`src/rtl/toy_bus_pkg.sv`:
```
// rtl/toy_bus_pkg.sv - shared widths, opcodes and node ids for the toy_bus network
package toy_bus_pkg;

  localparam int ID_W      = 4;
  localparam int ADDR_W    = 32;
  localparam int DATA_W    = 32;
  localparam int OST_DEPTH = 4;

  localparam logic OP_RD = 1'b0;
  localparam logic OP_WR = 1'b1;

  localparam logic [ID_W-1:0] NODE_ID_CORE0  = 4'd0;
  localparam logic [ID_W-1:0] NODE_ID_SLV_EP = 4'd2;

endpackage

```
`src/rtl/toy_bus_id_fifo.sv`:
```
// rtl/toy_bus_id_fifo.sv - in-order tracker of outstanding {src_id, opcode} entries
module toy_bus_id_fifo #(
  parameter int W     = 5,
  parameter int DEPTH = 4
) (
  input  logic         clk,
  input  logic         rst_n,
  input  logic         push,
  input  logic [W-1:0] push_data,
  input  logic         pop,
  output logic [W-1:0] head,
  output logic         full,
  output logic         empty
);

  localparam int PW = $clog2(DEPTH);
  localparam int CW = PW + 1;

  logic [W-1:0]  mem [DEPTH];
  logic [PW-1:0] wr_ptr;
  logic [PW-1:0] rd_ptr;
  logic [CW-1:0] count;
  logic          do_push;
  logic          do_pop;

  assign full    = (count == CW'(DEPTH));
  assign empty   = (count == '0);
  assign do_push = push & ~full;
  assign do_pop  = pop & ~empty;
  assign head    = mem[rd_ptr];

  // Payload storage needs no reset: entries are only read once count says they are valid.
  always_ff @(posedge clk) begin
    if (do_push) mem[wr_ptr] <= push_data;
  end

  always_ff @(posedge clk or negedge rst_n) begin
    if (!rst_n) begin
      wr_ptr <= '0;
      rd_ptr <= '0;
      count  <= '0;
    end else begin
      if (do_push) wr_ptr <= wr_ptr + 1'b1;
      if (do_pop)  rd_ptr <= rd_ptr + 1'b1;
      case ({do_push, do_pop})
        2'b10:   count <= count + 1'b1;
        2'b01:   count <= count - 1'b1;
        default: count <= count;
      endcase
    end
  end

endmodule

```
`src/rtl/toy_bus_slv_endpoint.sv`:
```
// rtl/toy_bus_slv_endpoint.sv - toy_bus target endpoint; TOY_BUS_EP_ERR_CHK_EN adds err_sticky/err_cnt
module toy_bus_slv_endpoint #(
  parameter int                NODE_ID_W = toy_bus_pkg::ID_W,
  parameter logic [NODE_ID_W-1:0] NODE_ID = toy_bus_pkg::NODE_ID_SLV_EP,
  parameter int                OST_DEPTH = toy_bus_pkg::OST_DEPTH,
  parameter int                ADDR_W    = toy_bus_pkg::ADDR_W,
  parameter int                DATA_W    = toy_bus_pkg::DATA_W,
  parameter int                ID_W      = NODE_ID_W
) (
  input  logic                clk,
  input  logic                rst_n,
  input  logic                in0_req_vld,
  output logic                in0_req_rdy,
  input  logic [ADDR_W-1:0]   in0_req_addr,
  input  logic [DATA_W-1:0]   in0_req_data,
  input  logic [DATA_W/8-1:0] in0_req_strb,
  input  logic                in0_req_opcode,
  input  logic [ID_W-1:0]     in0_req_src_id,
  input  logic [ID_W-1:0]     in0_req_tgt_id,
  output logic                in0_ack_vld,
  input  logic                in0_ack_rdy,
  output logic                in0_ack_opcode,
  output logic [DATA_W-1:0]   in0_ack_data,
  output logic [ID_W-1:0]     in0_ack_src_id,
  output logic [ID_W-1:0]     in0_ack_tgt_id,
  output logic                slv_req_vld,
  input  logic                slv_req_rdy,
  output logic [ADDR_W-1:0]   slv_req_addr,
  output logic [DATA_W-1:0]   slv_req_data,
  output logic [DATA_W/8-1:0] slv_req_strb,
  output logic                slv_req_opcode,
  input  logic                slv_ack_vld,
  output logic                slv_ack_rdy,
  input  logic [DATA_W-1:0]   slv_ack_data
`ifdef TOY_BUS_EP_ERR_CHK_EN
 ,output logic                err_sticky
 ,output logic [7:0]          err_cnt
`endif
);

  import toy_bus_pkg::*;

  logic          ost_full;
  logic          ost_empty;
  logic          push;
  logic          pop;
  logic [ID_W:0] head;

  assign slv_req_vld    = in0_req_vld & ~ost_full;
  assign in0_req_rdy    = slv_req_rdy & ~ost_full;
  assign slv_req_addr   = in0_req_addr;
  assign slv_req_data   = in0_req_data;
  assign slv_req_strb   = in0_req_strb;
  assign slv_req_opcode = in0_req_opcode;

  assign push        = slv_req_vld & slv_req_rdy;
  // A slave ack is taken only when it has an owner and the ack register can take it this cycle.
  assign slv_ack_rdy = ~ost_empty & (~in0_ack_vld | in0_ack_rdy);
  assign pop         = slv_ack_vld & slv_ack_rdy;

  toy_bus_id_fifo #(
    .W     (ID_W + 1),
    .DEPTH (OST_DEPTH)
  ) u_id_fifo (
    .clk       (clk),
    .rst_n     (rst_n),
    .push      (push),
    .push_data ({in0_req_src_id, in0_req_opcode}),
    .pop       (pop),
    .head      (head),
    .full      (ost_full),
    .empty     (ost_empty)
  );

  always_ff @(posedge clk or negedge rst_n) begin
    if (!rst_n) begin
      in0_ack_vld    <= 1'b0;
      in0_ack_opcode <= OP_RD;
      in0_ack_data   <= '0;
      in0_ack_src_id <= '0;
      in0_ack_tgt_id <= '0;
    end else if (pop) begin
      in0_ack_vld    <= 1'b1;
      in0_ack_opcode <= head[0];
      in0_ack_data   <= slv_ack_data;
      in0_ack_src_id <= NODE_ID;
      in0_ack_tgt_id <= head[ID_W:1];
    end else if (in0_ack_rdy) begin
      in0_ack_vld <= 1'b0;
    end
  end

`ifdef TOY_BUS_EP_ERR_CHK_EN
  logic       req_err;
  logic       ack_err;
  logic [8:0] cnt_sum;

  // Both event kinds can land in one cycle, so the counter may step by two.
  assign req_err = push & (in0_req_tgt_id != NODE_ID);
  assign ack_err = slv_ack_vld & ost_empty;
  assign cnt_sum = {1'b0, err_cnt} + {8'd0, req_err} + {8'd0, ack_err};

  always_ff @(posedge clk or negedge rst_n) begin
    if (!rst_n) begin
      err_sticky <= 1'b0;
      err_cnt    <= 8'd0;
    end else begin
      err_sticky <= err_sticky | req_err | ack_err;
      err_cnt    <= cnt_sum[8] ? 8'hFF : cnt_sum[7:0];
    end
  end
`else
  logic unused_tgt_id;
  assign unused_tgt_id = ^in0_req_tgt_id;
`endif

endmodule
```
`config.mk`:
```
export PLATFORM = asap7
export DESIGN_NAME = toy_bus_slv_endpoint
export DESIGN_NICKNAME = d
export VERILOG_FILES = /design/src/rtl/toy_bus_pkg.sv /design/src/rtl/toy_bus_id_fifo.sv /design/src/rtl/toy_bus_slv_endpoint.sv
export SDC_FILE = /design/constraint.sdc
export NUM_CORES = 1
export LEC_CHECK = 0
export BUFFER_PORTS_ARGS = -buffer_cell BUFx2_ASAP7_75t_R
export CORE_MARGIN = 0.5
export CORE_UTILIZATION = 45
export CORNER = BC
export DETAILED_ROUTE_END_ITERATION = 7
export PLACE_DENSITY = 0.81
export SLEW_MARGIN = 20
export SYNTH_ARGS = -nofsm -noshare
export SYNTH_HDL_FRONTEND = slang
export SYNTH_SLANG_ARGS = --single-unit
```
`constraint.sdc`:
```
# times in ps, capacitances in fF
create_clock -name clk -period 310 [get_ports clk]
set_input_delay 62 -clock clk [delete_from_list [all_inputs] [get_ports clk]]
set_output_delay 62 -clock clk [all_outputs]
set_load 1 [all_outputs]
```
== Word-level counts from Yosys, hierarchy flattened ==
Memory sizes are Yosys's and may differ from the RTL's. A register that Yosys moved wholly into a read port is not among the register bits.
Index checks and enable logic that the tools add are counted.
W data, S select, Z words.

* Register bits after elaboration: 41
* Bits in latches: 0
* Memory bits (writable): 20
* Memory bits (read-only): 0
* Output and inout port bits: 114
* Word-level logic and storage cells: 34
* Memories kept: 1

* Add/subtract/negate cells: 4
* $mul: 0
* Divide/modulo/power cells: 0
* $lt $le $gt $ge: 0
* Equality and inequality tests: 3
* Shift-type cells: 0
* Multiplexer cells: 5
* Bitwise operators: 11
* Reduce and logical (&&, ||, !) cells: 4

{| class="wikitable"
|+ Memory list
! name !! words !! bits a word !! rd ports !! clocked after memory_dff !! wr ports !! line !! RTL
|-
| u_id_fifo.mem || 4 || 5 || 1 || 1 || 1 || toy_bus_id_fifo.sv:19 || <nowiki>logic [W-1:0] mem [DEPTH];</nowiki>
|}

{| class="wikitable"
|+ Operators with widths
! operator !! number
|-
| $and A1 B1 Y1 || 7
|-
| $pmux W3 S2 || 1
|-
| $add A2 B1 Y2 const B || 2
|-
| $mux W1 || 4
|-
| $reduce_bool A2 Y1 || 2
|-
| $add A3 B1 Y3 const B || 1
|-
| $eq A3 B3 Y1 const B || 1
|-
| $logic_not A3 Y1 || 1
|-
| $not A1 Y1 || 3
|-
| $sub A3 B1 Y3 const B || 1
|-
| $eq A2 B1 Y1 const B || 1
|-
| $eq A2 B2 Y1 const B || 1
|-
| $logic_not A1 Y1 || 1
|-
| $or A1 B1 Y1 || 1
|}

== Longest topological paths before layout ==
Gate-level depths: netlist of run 1.

* Word-level depth: 7
* Mapped depth: 6
* Gate-level depth less buffers: 4

== Hierarchy ==
A second synthesis of run 1 with hierarchy kept.

* Cell total of the unflattened synthesis: 405
* Area, all modules: 51.686 um^2

{| class="wikitable"
|+ Modules (own cells, without submodules)
! module !! instances !! cells each !! area an instance (um^2) !! sequential area each (um^2)
|-
| toy_bus_slv_endpoint || 1 || 255 || 31.537 || 14.784
|-
| toy_bus_id_fifo || 1 || 150 || 20.150 || 8.486
|}

== Worst setup path after synthesis of run 1 ==
OpenSTA, ideal clock, no wires.

* Kind: reg2out
* Start point: reg u_id_fifo.count[1]
* End point: out slv_ack_rdy
* Arrival time: 136.6 ps
* Required time: 248.0 ps
* Setup slack: 111.4 ps
* Stages on the path, launching flop included: 5
* Buffers on the path: 2
* Cells stage by stage: DFFASRHQNx1 NAND3x2 BUFx4f BUFx3 OA21x2

* Longest elaborated chain between the ends: 3

{| class="wikitable"
|+ RTL lines
! what !! line !! RTL
|-
| start, declared || toy_bus_id_fifo.sv:22 || <nowiki>logic [CW-1:0] count;</nowiki>
|-
| start signal, assigned || toy_bus_id_fifo.sv:46 || <nowiki>2'b10: count <= count + 1'b1;</nowiki>
|-
| start signal, assigned || toy_bus_id_fifo.sv:47 || <nowiki>2'b01: count <= count - 1'b1;</nowiki>
|-
| start signal, assigned || toy_bus_id_fifo.sv:48 || <nowiki>default: count <= count;</nowiki>
|-
| $logic_not A3 Y1 || toy_bus_id_fifo.sv:27 || <nowiki>assign empty = (count == '0);</nowiki>
|-
| $not A1 Y1 || toy_bus_slv_endpoint.sv:58 || <nowiki>assign slv_ack_rdy = ~ost_empty & (~in0_ack_vld | in0_ack_rdy);</nowiki>
|-
| $and A1 B1 Y1 || toy_bus_slv_endpoint.sv:58 ||
|-
| end, declared || toy_bus_slv_endpoint.sv:33 || <nowiki>output logic slv_ack_rdy,</nowiki>
|}

No other way between the ends.

== Final worst setup path of run 1 ==
* Start point: reg u_id_fifo.count[2]
* End point: out slv_ack_rdy

Same word-level chain as after synthesis.

==> reports/metrics.yaml, run 1 <==
detailed_routing:
  viasPerCell: 6.35
  dr_wl_m3_microns: 393
  routedLengthm2_microns: 285
  wl_m4_microns: 101
  wl_per_cell_microns: 1.64
  first_pass_iters: 3
  detail_route.iter0.violations: 81
  vias: 3297
  drcViolationCount: 0
  routed_wl_microns: 849
  antenna_left: 0
setup_path:
  critPathMaxStageDelay_ps: 70
  reg2regPathDepth: 4
  critPathCaptureType: "output port"
  worstPathMaxFanout: 8
  cp_slowest_cell: "DFFASRHQNx1"
  crit_path_start_kind: "flop"
  arrival_ps: 183
  crit_type: "flop to output port"
  worstPathCellList: "NAND3x2 -> OA21x2 -> BUFx2"
  cp.required_ps: 248
logic_synthesis:
  yosysTopAreaCellShare_pct: 35.1
  synth_common_cells: "BUFx2, INVx1, AO21x1, DFFASRHQNx1, AND3x1"
  ys_ff_latch: 66
  yosysUniqueCellTypes: 27
  synthArstFlopShare_pct: 69.7
  synth-seq-area-share_pct: 46.8
  avgSynthCellArea_sq_um: 0.129
  synth_top_cell_by_area: "DFFASRHQNx1"
  synth_area_leaders: "DFFASRHQNx1, DFFHQNx1, BUFx2, AO21x1, AND3x1"
  syn_area_sq_um: 49.7
  yosys_most_used_dff: "DFFASRHQNx1"
  synth_warnings: 1
  synth_cells: 385
  synth.most_common_cell: "BUFx2"
status:
  status: "complete, no violations"
min_path:
  hold_depth: 2
  min_path_type: "input port to flop"
global_routing:
  grt_max_degree: 47
  grt_pass1_vias: 3017
  grt_usage_pct: 7.70
  grt.overflow.total: 0
  grt_pass1_wl_microns: 1350
clock_tree:
  postCtsSetupRepairBufs: 0
  clock_latency_ps: 46
  h-tree-depth: 3
  cts_hold_buf: 0
  clock_path_buffers: 2
  root_buffer: "BUFx2"
  cts.clk_slew.worst_paths_ps: 26
  cts-buffers-inserted: 9
  tritoncts: "built"
  cts-resized-gates: 0
  clock_sinks: 66
timing:
  setup_ws_ps: 64.5
  finalSetupTns_ps: 0
  hold_viol_final: 0
  post-route-min-period_ps: 245
  fmax_mhz: 4070
  rsz0062_at_grt: "no"
  worst_slew_pin_slew_ps: 152
  final_max_slew_viol_count: 0
  clock_skew_ps: 5.04
  relSlewSlack_pct: 52.6
  fin_crit_sh_pct: 79.2
  setup_viol: 0
floorplanning:
  rows: 38
  die_y_microns: 11.5
  die_width_microns: 11.5
  fp.dieArea_sq_um: 133
  io_pins: 229
  fp.coreArea_sq_um: 107
  start_util_pct: 46.5
final_layout:
  final_cell_area_sq_um: 54.7
  area_delta_synth_final_pct: 9.99
  final_util_pct: 51.2
  antenna_cells: 0
  nets: 553
  drive_gt1_share_pct: 33.2
  n_fill_cell: 546
power_and_ir_drop:
  power_frac_seq_pct: 44.1
  swShare_pct: 33.7
  power_frac_clock_pct: 14.9
  power_frac_comb_pct: 41.1
  p_leak_uw: 0.0262
  peakVddDrop_mv: 6.52
  p_per_area_mw_per_mm2: 27400
  finalPower_uw: 1500
  p_int_uw: 992
  p_switching_uw: 504
placement:
  port_buffers: 85
  dp_hpwl_microns: 619
  postPlaceCellArea_sq_um: 53.1
  dp_slack_ps: 92.6
  place.gp.congestion: 0.519
flow_run:
  maxCapViolCount: 0
-- worst paths after layout --
kind | from | endpoint | slack [ps]
hold reg to reg | in0_ack_vld$_DFFE_PN0P_ | in0_ack_vld$_DFFE_PN0P_ | 45
setup reg to reg | u_id_fifo.count[2]$_DFFE_PN0P_ | u_id_fifo.count[1]$_DFFE_PN0P_ | 105
max in group asynchronous | rst_n | in0_ack_data[29]$_DFFE_PN0P_ | 236
min in group asynchronous | rst_n | in0_ack_data[15]$_DFFE_PN0P_ | 37
setup / recovery | u_id_fifo.count[2]$_DFFE_PN0P_ | slv_ack_rdy | 65
hold / removal | in0_ack_rdy | in0_ack_vld$_DFFE_PN0P_ | 20
-- power by group through the flow --
stage / Combinational, uW / Sequential (uW) / Clock (uW)
detailed placement: 615 / 673 / 0
global route: 643 / 670 / 235
finish: 615 / 660 / 222
floorplan: 575 / 621 / 0
CTS: 617 / 661 / 225
global placement: 606 / 670 / 0
-- stage by stage --
| stage | hold slack, ps | std cells |
|---|---|---|
| floorplan | 42.8 | 432 |
| global placement | 44.2 | 503 |
| detailed placement | 44.8 | 503 |
| CTS | 18.8 | 519 |
| global route | 16.5 | 519 |
| finish | 20.4 | 519 |
-- layout make-up --
cell class              count  area, sq um  area share (%)
repair buffers             88         6.46            11.8
inverters                  56         2.45            4.48
flip-flops and latches     66         23.3            42.5
tie cells                  49         2.14            3.92
multi-input cells         168         16.6            30.3
well taps                  76         2.22            4.05
clock inverters             2        0.146           0.266
clock buffers              14         1.46            2.66
-- per-layer routing --
layer | GRT usage, % | up-vias | share of wire [%]
M4 | 3.29 | 136 | 12
M6 | 1.17 | 0 | 0.94
M7 | 0 | - | 0
M5 | 3.68 | 46 | 6.9
M1 | - | 1216 | -
M2 | 16.5 | 1668 | 34
M3 | 14.1 | 231 | 46
-- placed cells by master (no fill, tap or decap), types with 7 or more instances in the layout --
cell type / netlist / final
TIEHIx1: 1 / 46
BUFx2: 79 / 95
OA211x2: 13 / 13
DFFHQNx1: 20 / 20
NAND2x1: 11 / 11
INVx1: 56 / 56
AND3x1: 43 / 43
DFFASRHQNx1: 46 / 46
AO21x1: 50 / 50
OA21x2: 11 / 11
XNOR2x2: 7 / 7
-- worst max-delay path, delay by kind of cell, from the launching register on --
family / cells / cell delay [ps]
buffers and inverters: 1 / 13
AO/OA/AOI/OAI: 1 / 20
AND/OR/NAND/NOR: 1 / 34
flip-flops: 1 / 70
-- kinds of logic (layout without fill, tap and decap cells) --
family,after synthesis,after routing,share of synthesized area [%]
compound gates,86,86,16.9
xor+xnor,8,8,2.58
buf+inv,149,160,19.7
flops,66,66,46.8
other cells,2,49,0.176
simple gates,74,74,13.8
-- sequential cells by signal (all words and copies together) (netlist names) --
signal	flops
in0_ack_data	32
in0_ack_opcode	1
in0_ack_src_id	1
in0_ack_tgt_id	4
in0_ack_vld	1
u_id_fifo.count	3
u_id_fifo.mem	20
u_id_fifo.rd_ptr	2
u_id_fifo.wr_ptr	2
Power figures use the tool's default switching activity.
==> run 2: changes to the inputs <==
==> constraint.sdc (replaced) <==
# times in ps, capacitances in fF
create_clock -name clk -period 246 [get_ports clk]
set_input_delay 49.2 -clock clk [delete_from_list [all_inputs] [get_ports clk]]
set_output_delay 49.2 -clock clk [all_outputs]
set_load 1 [all_outputs]
==> run 2 against run 1 <==
Compared with the run above:
- global-route usage is essentially flat
- register-to-register slack worse by 61 ps
- flip-flop and latch count is the same
- largest cell class unchanged
==> reports/metrics.yaml, run 2 (same netlist as run 1, synthesis figures left out) <==
global_routing:
  grt_max_degree: 47  # unchanged
  grt_pass1_wl_microns: 1360  # +0.52%
  grt.overflow.total: 0  # unchanged
  grt_pass1_vias: 3101  # +2.8%
  grt_usage_pct: 7.69  # about the same
floorplanning:
  fp.coreArea_sq_um: 107  # unchanged
  start_util_pct: 46.5  # unchanged
  rows: 38  # unchanged
  die_width_microns: 11.5  # unchanged
  io_pins: 229  # unchanged
  die_y_microns: 11.5  # unchanged
  fp.dieArea_sq_um: 133  # unchanged
placement:
  port_buffers: 85  # unchanged
  dp_hpwl_microns: 609  # -1.5%
  place.gp.congestion: 0.512  # -1.3%
  dp_slack_ps: 52.0  # -40.7 ps
power_and_ir_drop:
  p_per_area_mw_per_mm2: 34200  # +25%
  p_leak_uw: 0.0263  # +0.30%
  peakVddDrop_mv: 7.46  # +14%
clock_tree:
  clock_sinks: 66  # unchanged
  postCtsSetupRepairBufs: 0  # unchanged
  h-tree-depth: 3  # unchanged
  tritoncts: "built"
  cts-resized-gates: 0  # unchanged
  clock_latency_ps: 46  # about the same
  cts-buffers-inserted: 9  # unchanged
  clock_path_buffers: 2  # unchanged
  cts.clk_slew.worst_paths_ps: 26  # about the same
  cts_hold_buf: 0  # unchanged
  root_buffer: "BUFx2"
status:
  status: "complete, no violations"
final_layout:
  final_cell_mix: "BUFx2, INVx1, AO21x1"
  drive_gt1_share_pct: 33.5  # +0.30 points
  nets: 555  # +0.36%
  antenna_cells: 0  # unchanged
  top_regs: "in0_ack_data: 32 flops, u_id_fifo.mem: 20 flops, in0_ack_tgt_id: 4 flops"
  top_register: "in0_ack_data"
  area_delta_synth_final_pct: 10.2
  final_common_cell: "BUFx2"
  largest_register_ffs: 32  # unchanged
setup_path:
  cp.required_ps: 197  # -51 ps
  rr_startpoint: "u_id_fifo.count[0]$_DFFE_PN0P_"
  arrival_ps: 181  # -3 ps
  worstPathMaxFanout: 8  # unchanged
  crit_path_start_kind: "flop"
  crit_type: "flop to output port"
  crit_start: "u_id_fifo.count[2]$_DFFE_PN0P_"
  critPathCaptureType: "output port"
timing:
  hold_viol_final: 0  # unchanged
  fmax_mhz: 4350
  post-route-min-period_ps: 230
  rsz0062_at_grt: "no"
  final_max_slew_viol_count: 0  # unchanged
  worst_slew_pin_slew_ps: 157  # +5.23 ps
  fin_hold_ws_ps: 8.49  # -11.9 ps
  clock_skew_ps: 4.16  # -0.883 ps
  fin_crit_sh_pct: 93.4
  setup_viol: 0  # unchanged
  setup_ws_ps: 16.2  # -48.3 ps
  relSlewSlack_pct: 51.0  # -1.6 points
  finalSetupTns_ps: 0  # unchanged
detailed_routing:
  highest_layer: "M6"
  detail_route.iter0.violations: 62  # -23%
  first_pass_iters: 2  # -1
  vias: 3304  # +0.21%
  routedLengthm2_microns: 282  # -1.1%
  antenna_left: 0  # unchanged
  drcViolationCount: 0  # unchanged
  wl_per_cell_microns: 1.58  # -3.7%
  wl_m4_microns: 100  # -0.99%
  viasPerCell: 6.34  # -0.17%
  routed_wl_microns: 821  # -3.3%
  dr_wl_m3_microns: 366  # -6.9%
flow_run:
  maxCapViolCount: 0  # unchanged
min_path:
  min_path_type: "input port to flop"
  min-delay-start: "in0_ack_rdy"
run 2: stage by stage:
step / power, uW / instances / area, sq um / util [%]
after CTS: 1880 / 521 / 54.8 / 51.3
after detailed placement: 1630 / 505 / 53.3 / 49.9
final: 1880 / 521 / 54.8 / 51.3
after global routing: 1950 / 521 / 54.8 / 51.3
after floorplan: 1510 / 432 / 51.8 / -
after global placement: 1620 / 505 / 53.3 / 49.9
run 2: where the power goes:
group	leakage [uW]	switching [uW]	internal (uW)
combinational	0.0167	359	434
sequential	0.00850	134	687
clock	0.00108	158	103
total	0.0263	651	1220
run 2: worst max-delay path, stage by stage (launching register included):
cell and delay [ps]:
DFFASRHQNx1 69, NAND3x2 33, OA21x2 20, BUFx2 13
run 2: worst paths after layout:
path | to | slack [ps] | depth (start not counted)
min in group asynchronous | in0_ack_data[15]$_DFFE_PN0P_ | 25 | 1
hold / removal | in0_ack_vld$_DFFE_PN0P_ | 8 | 2
setup reg to reg | in0_ack_tgt_id[2]$_DFFE_PN0P_ | 44 | 5
setup / recovery | slv_ack_rdy | 16 | 3
hold reg to reg | in0_ack_vld$_DFFE_PN0P_ | 44 | 1
max in group asynchronous | in0_ack_data[31]$_DFFE_PN0P_ | 182 | 1
run 2: area by class of cell:
| type | instances | area (sq um) |
|---|---|---|
| multi-input cells | 168 | 16.6 |
| well taps | 76 | 2.22 |
| clock inverters | 5 | 0.467 |
| fillers | 545 | 52.1 |
| tie cells | 49 | 2.14 |
| clock buffers | 11 | 1.01 |
| repair buffers | 90 | 6.69 |
| inverters | 56 | 2.45 |
| flip-flops and latches | 66 | 23.3 |
run 2: metal layers:
| layer | vias to the layer above | global-route usage [%] |
|---|---|---|
| M3 | 220 | 14.3 |
| M4 | 131 | 3.89 |
| M5 | 46 | 3.68 |
| M1 | 1220 | - |
| M2 | 1687 | 15.7 |
| M6 | 0 | 1.17 |
| M7 | - | 0 |
==> run 3: changes to the inputs <==
--- a/config.mk
+++ b/config.mk
@@ -7,10 +7,10 @@
 export LEC_CHECK = 0
 export BUFFER_PORTS_ARGS = -buffer_cell BUFx2_ASAP7_75t_R
 export CORE_MARGIN = 0.5
-export CORE_UTILIZATION = 45
+export CORE_UTILIZATION = 35
 export CORNER = BC
 export DETAILED_ROUTE_END_ITERATION = 7
-export PLACE_DENSITY = 0.81
+export PLACE_DENSITY = 0.66
 export SLEW_MARGIN = 20
 export SYNTH_ARGS = -nofsm -noshare
 export SYNTH_HDL_FRONTEND = slang
==> run 3 against run 2 <==
Compared with the run above:
- clock skew fell by 1.2 ps
- sequential share of layout area fell by 0.46 points
- register-to-register slack barely moved
- first-iteration DRC count did not move
- critical endpoint unchanged
==> reports/metrics.yaml, run 3 (same netlist as run 1, synthesis figures left out) <==
clock_tree:
  clock_latency_ps: 47  # about the same
  clock_path_buffers: 2  # unchanged
  cts_hold_buf: 0  # unchanged
  cts-resized-gates: 0  # unchanged
  clock_sinks: 66  # unchanged
  root_buffer: "BUFx4"
  postCtsSetupRepairBufs: 0  # unchanged
  h-tree-depth: 3  # unchanged
  tritoncts: "built"
  cts.clk_slew.worst_paths_ps: 17  # -9 ps
  cts-buffers-inserted: 9  # unchanged
detailed_routing:
  wl_per_cell_microns: 1.63  # +3.7%
  first_pass_iters: 3  # +1
  routed_wl_microns: 871  # +6.1%
  viasPerCell: 6.10  # -3.8%
  antenna_left: 0  # unchanged
  drcViolationCount: 0  # unchanged
  vias: 3253  # -1.5%
  detail_route.iter0.violations: 62  # unchanged
floorplanning:
  io_pins: 229  # unchanged
  fp.coreArea_sq_um: 141  # +32%
  start_util_pct: 35.2  # -11 points
  die_width_microns: 12.9  # +12%
  rows: 44  # +16%
  die_y_microns: 12.9  # +12%
  fp.dieArea_sq_um: 167  # +26%
final_layout:
  final_cell_mix: "BUFx2, INVx1, AO21x1"
  nets: 555  # unchanged
  ff_latch_area_sq_um: 23.3  # unchanged
  top_register: "in0_ack_data"
  top_regs: "in0_ack_data: 32 flops, u_id_fifo.mem: 20 flops, in0_ack_tgt_id: 4 flops"
  largest_register_ffs: 32  # unchanged
  n_fill_cell: 692  # +27%
  final_cell_area_sq_um: 55.4  # +1.1%
  multi_input_area_sq_um: 16.6  # unchanged
  drive_gt1_share_pct: 33.5  # unchanged
  antenna_cells: 0  # unchanged
  final_common_cell: "BUFx2"
  area_delta_synth_final_pct: 11.4
setup_path:
  cp.required_ps: 197  # about the same
  crit_path_start_kind: "flop"
  cp_slowest_cell: "DFFASRHQNx1"
  worstPathMaxFanout: 8  # unchanged
  crit_type: "flop to output port"
  worstPathCellList: "NAND3x2 -> OA21x2 -> BUFx2"
  critPathMaxStageDelay_ps: 67  # -2 ps
  critPathCaptureType: "output port"
  path_buf_inv: 1  # unchanged
  cpLargestDelayFamily: "flip-flops"
  arrival_ps: 181  # about the same
timing:
  clock_skew_ps: 2.98  # -1.18 ps
  fmax_mhz: 4340  # -0.23%
  rsz0062_at_grt: "no"
  setup_viol: 0  # unchanged
  post-route-min-period_ps: 230  # +0.529 ps
  worst_slew_pin_slew_ps: 152  # -4.35 ps
  final_max_slew_viol_count: 0  # unchanged
  hold_viol_final: 0  # unchanged
  fin_hold_ws_ps: 9.69  # +1.20 ps
  relSlewSlack_pct: 52.3  # +1.4 points
  fin_crit_sh_pct: 93.6  # +0.22 points
  finalSetupTns_ps: 0  # unchanged
power_and_ir_drop:
  finalPower_uw: 1920  # +2.5%
  peakVddDrop_mv: 5.40  # -28%
  p_per_area_mw_per_mm2: 34700  # +1.4%
  p_leak_uw: 0.0265  # +0.97%
placement:
  port_buffers: 85  # unchanged
  postPlaceCellArea_sq_um: 53.6  # +0.55%
  dp_hpwl_microns: 618  # +1.4%
  place.gp.congestion: 0.530  # +3.6%
global_routing:
  grt_pass1_wl_microns: 1380  # +1.8%
  grt.overflow.total: 0  # unchanged
  grt_max_degree: 47  # unchanged
  grt_pass1_vias: 3039  # -2.0%
  grt_usage_pct: 6.56  # -1.1 points
status:
  status: "complete, no violations"
min_path:
  min_path_type: "input port to flop"
flow_run:
  maxCapViolCount: 0  # unchanged
==> run 3: changes by cell type in the layout (fill, tap and decap cells not counted) <==
cell,before,now
BUFx12,1,0
BUFx2,94,86
BUFx24,0,1
BUFx3,4,5
BUFx4,0,9
BUFx5,1,0
BUFx6f,1,0
INVx2,0,1
INVx3,2,4
INVx5,2,0
INVx6,1,0
==> run 3: power by group <==
group          switching [uW]  leakage (uW)  internal (uW)
clock                     153       0.00141            156
combinational             359        0.0166            433
sequential                134       0.00850            689
==> run 3: stage by stage <==
step / setup WS, ps / cells / utilization, %
after floorplan: 60.2 / 432 / -
after global placement: 43.0 / 517 / 38.0
after detailed placement: 41.4 / 517 / 38.0
after CTS: 13.9 / 533 / 39.3
after global routing: 8.15 / 533 / 39.3
final: 15.7 / 533 / 39.3
==> run 3: metal layers <==
| layer | routed length, microns | vias up | track usage, % | part of all wire, % |
|---|---|---|---|---|
| M7 | 0 | - | 0 | 0 |
| M6 | 8 | 0 | 1.07 | 0.92 |
| M5 | 52 | 42 | 3.06 | 6.0 |
| M4 | 95 | 148 | 2.79 | 11 |
| M3 | 387 | 197 | 11.8 | 44 |
| M2 | 327 | 1646 | 14.1 | 38 |
| M1 | - | 1220 | - | - |
==> run 3: path summary, 6_finish.rpt <==
| path | cells after the start | to | slack [ps] | start |
|---|---|---|---|---|
| min in group asynchronous | 1 | in0_ack_data[5]$_DFFE_PN0P_ | 29 | rst_n |
| max reg2reg | 4 | in0_ack_data[23]$_DFFE_PN0P_ | 43 | in0_ack_vld$_DFFE_PN0P_ |
| max | 3 | slv_ack_rdy | 16 | u_id_fifo.count[2]$_DFFE_PN0P_ |
| min | 2 | in0_ack_vld$_DFFE_PN0P_ | 10 | in0_ack_rdy |
| max in group asynchronous | 1 | u_id_fifo.wr_ptr[0]$_DFFE_PN0P_ | 186 | rst_n |
| min reg2reg | 2 | u_id_fifo.mem[2][2]$_DFFE_PP_ | 45 | u_id_fifo.mem[2][2]$_DFFE_PP_ |
==> run 3: area by class of cell <==
class                      instances  share of cell area [%]
sequential                        66                    42.0
inverter                          56                    4.42
clock buffer                      11                    2.58
clock inverter                     5                   0.631
tap                               88                    4.63
tie                               49                    3.87
timing repair buffer              90                    12.0
multi-input combinational        168                    29.9
==> run 3: worst reg2reg max path, stage by stage, from the launching register on <==
cell	delay (ps)
DFFASRHQNx1	55
OA21x2	38
NAND2x2	24
BUFx3	32
AO21x1	41
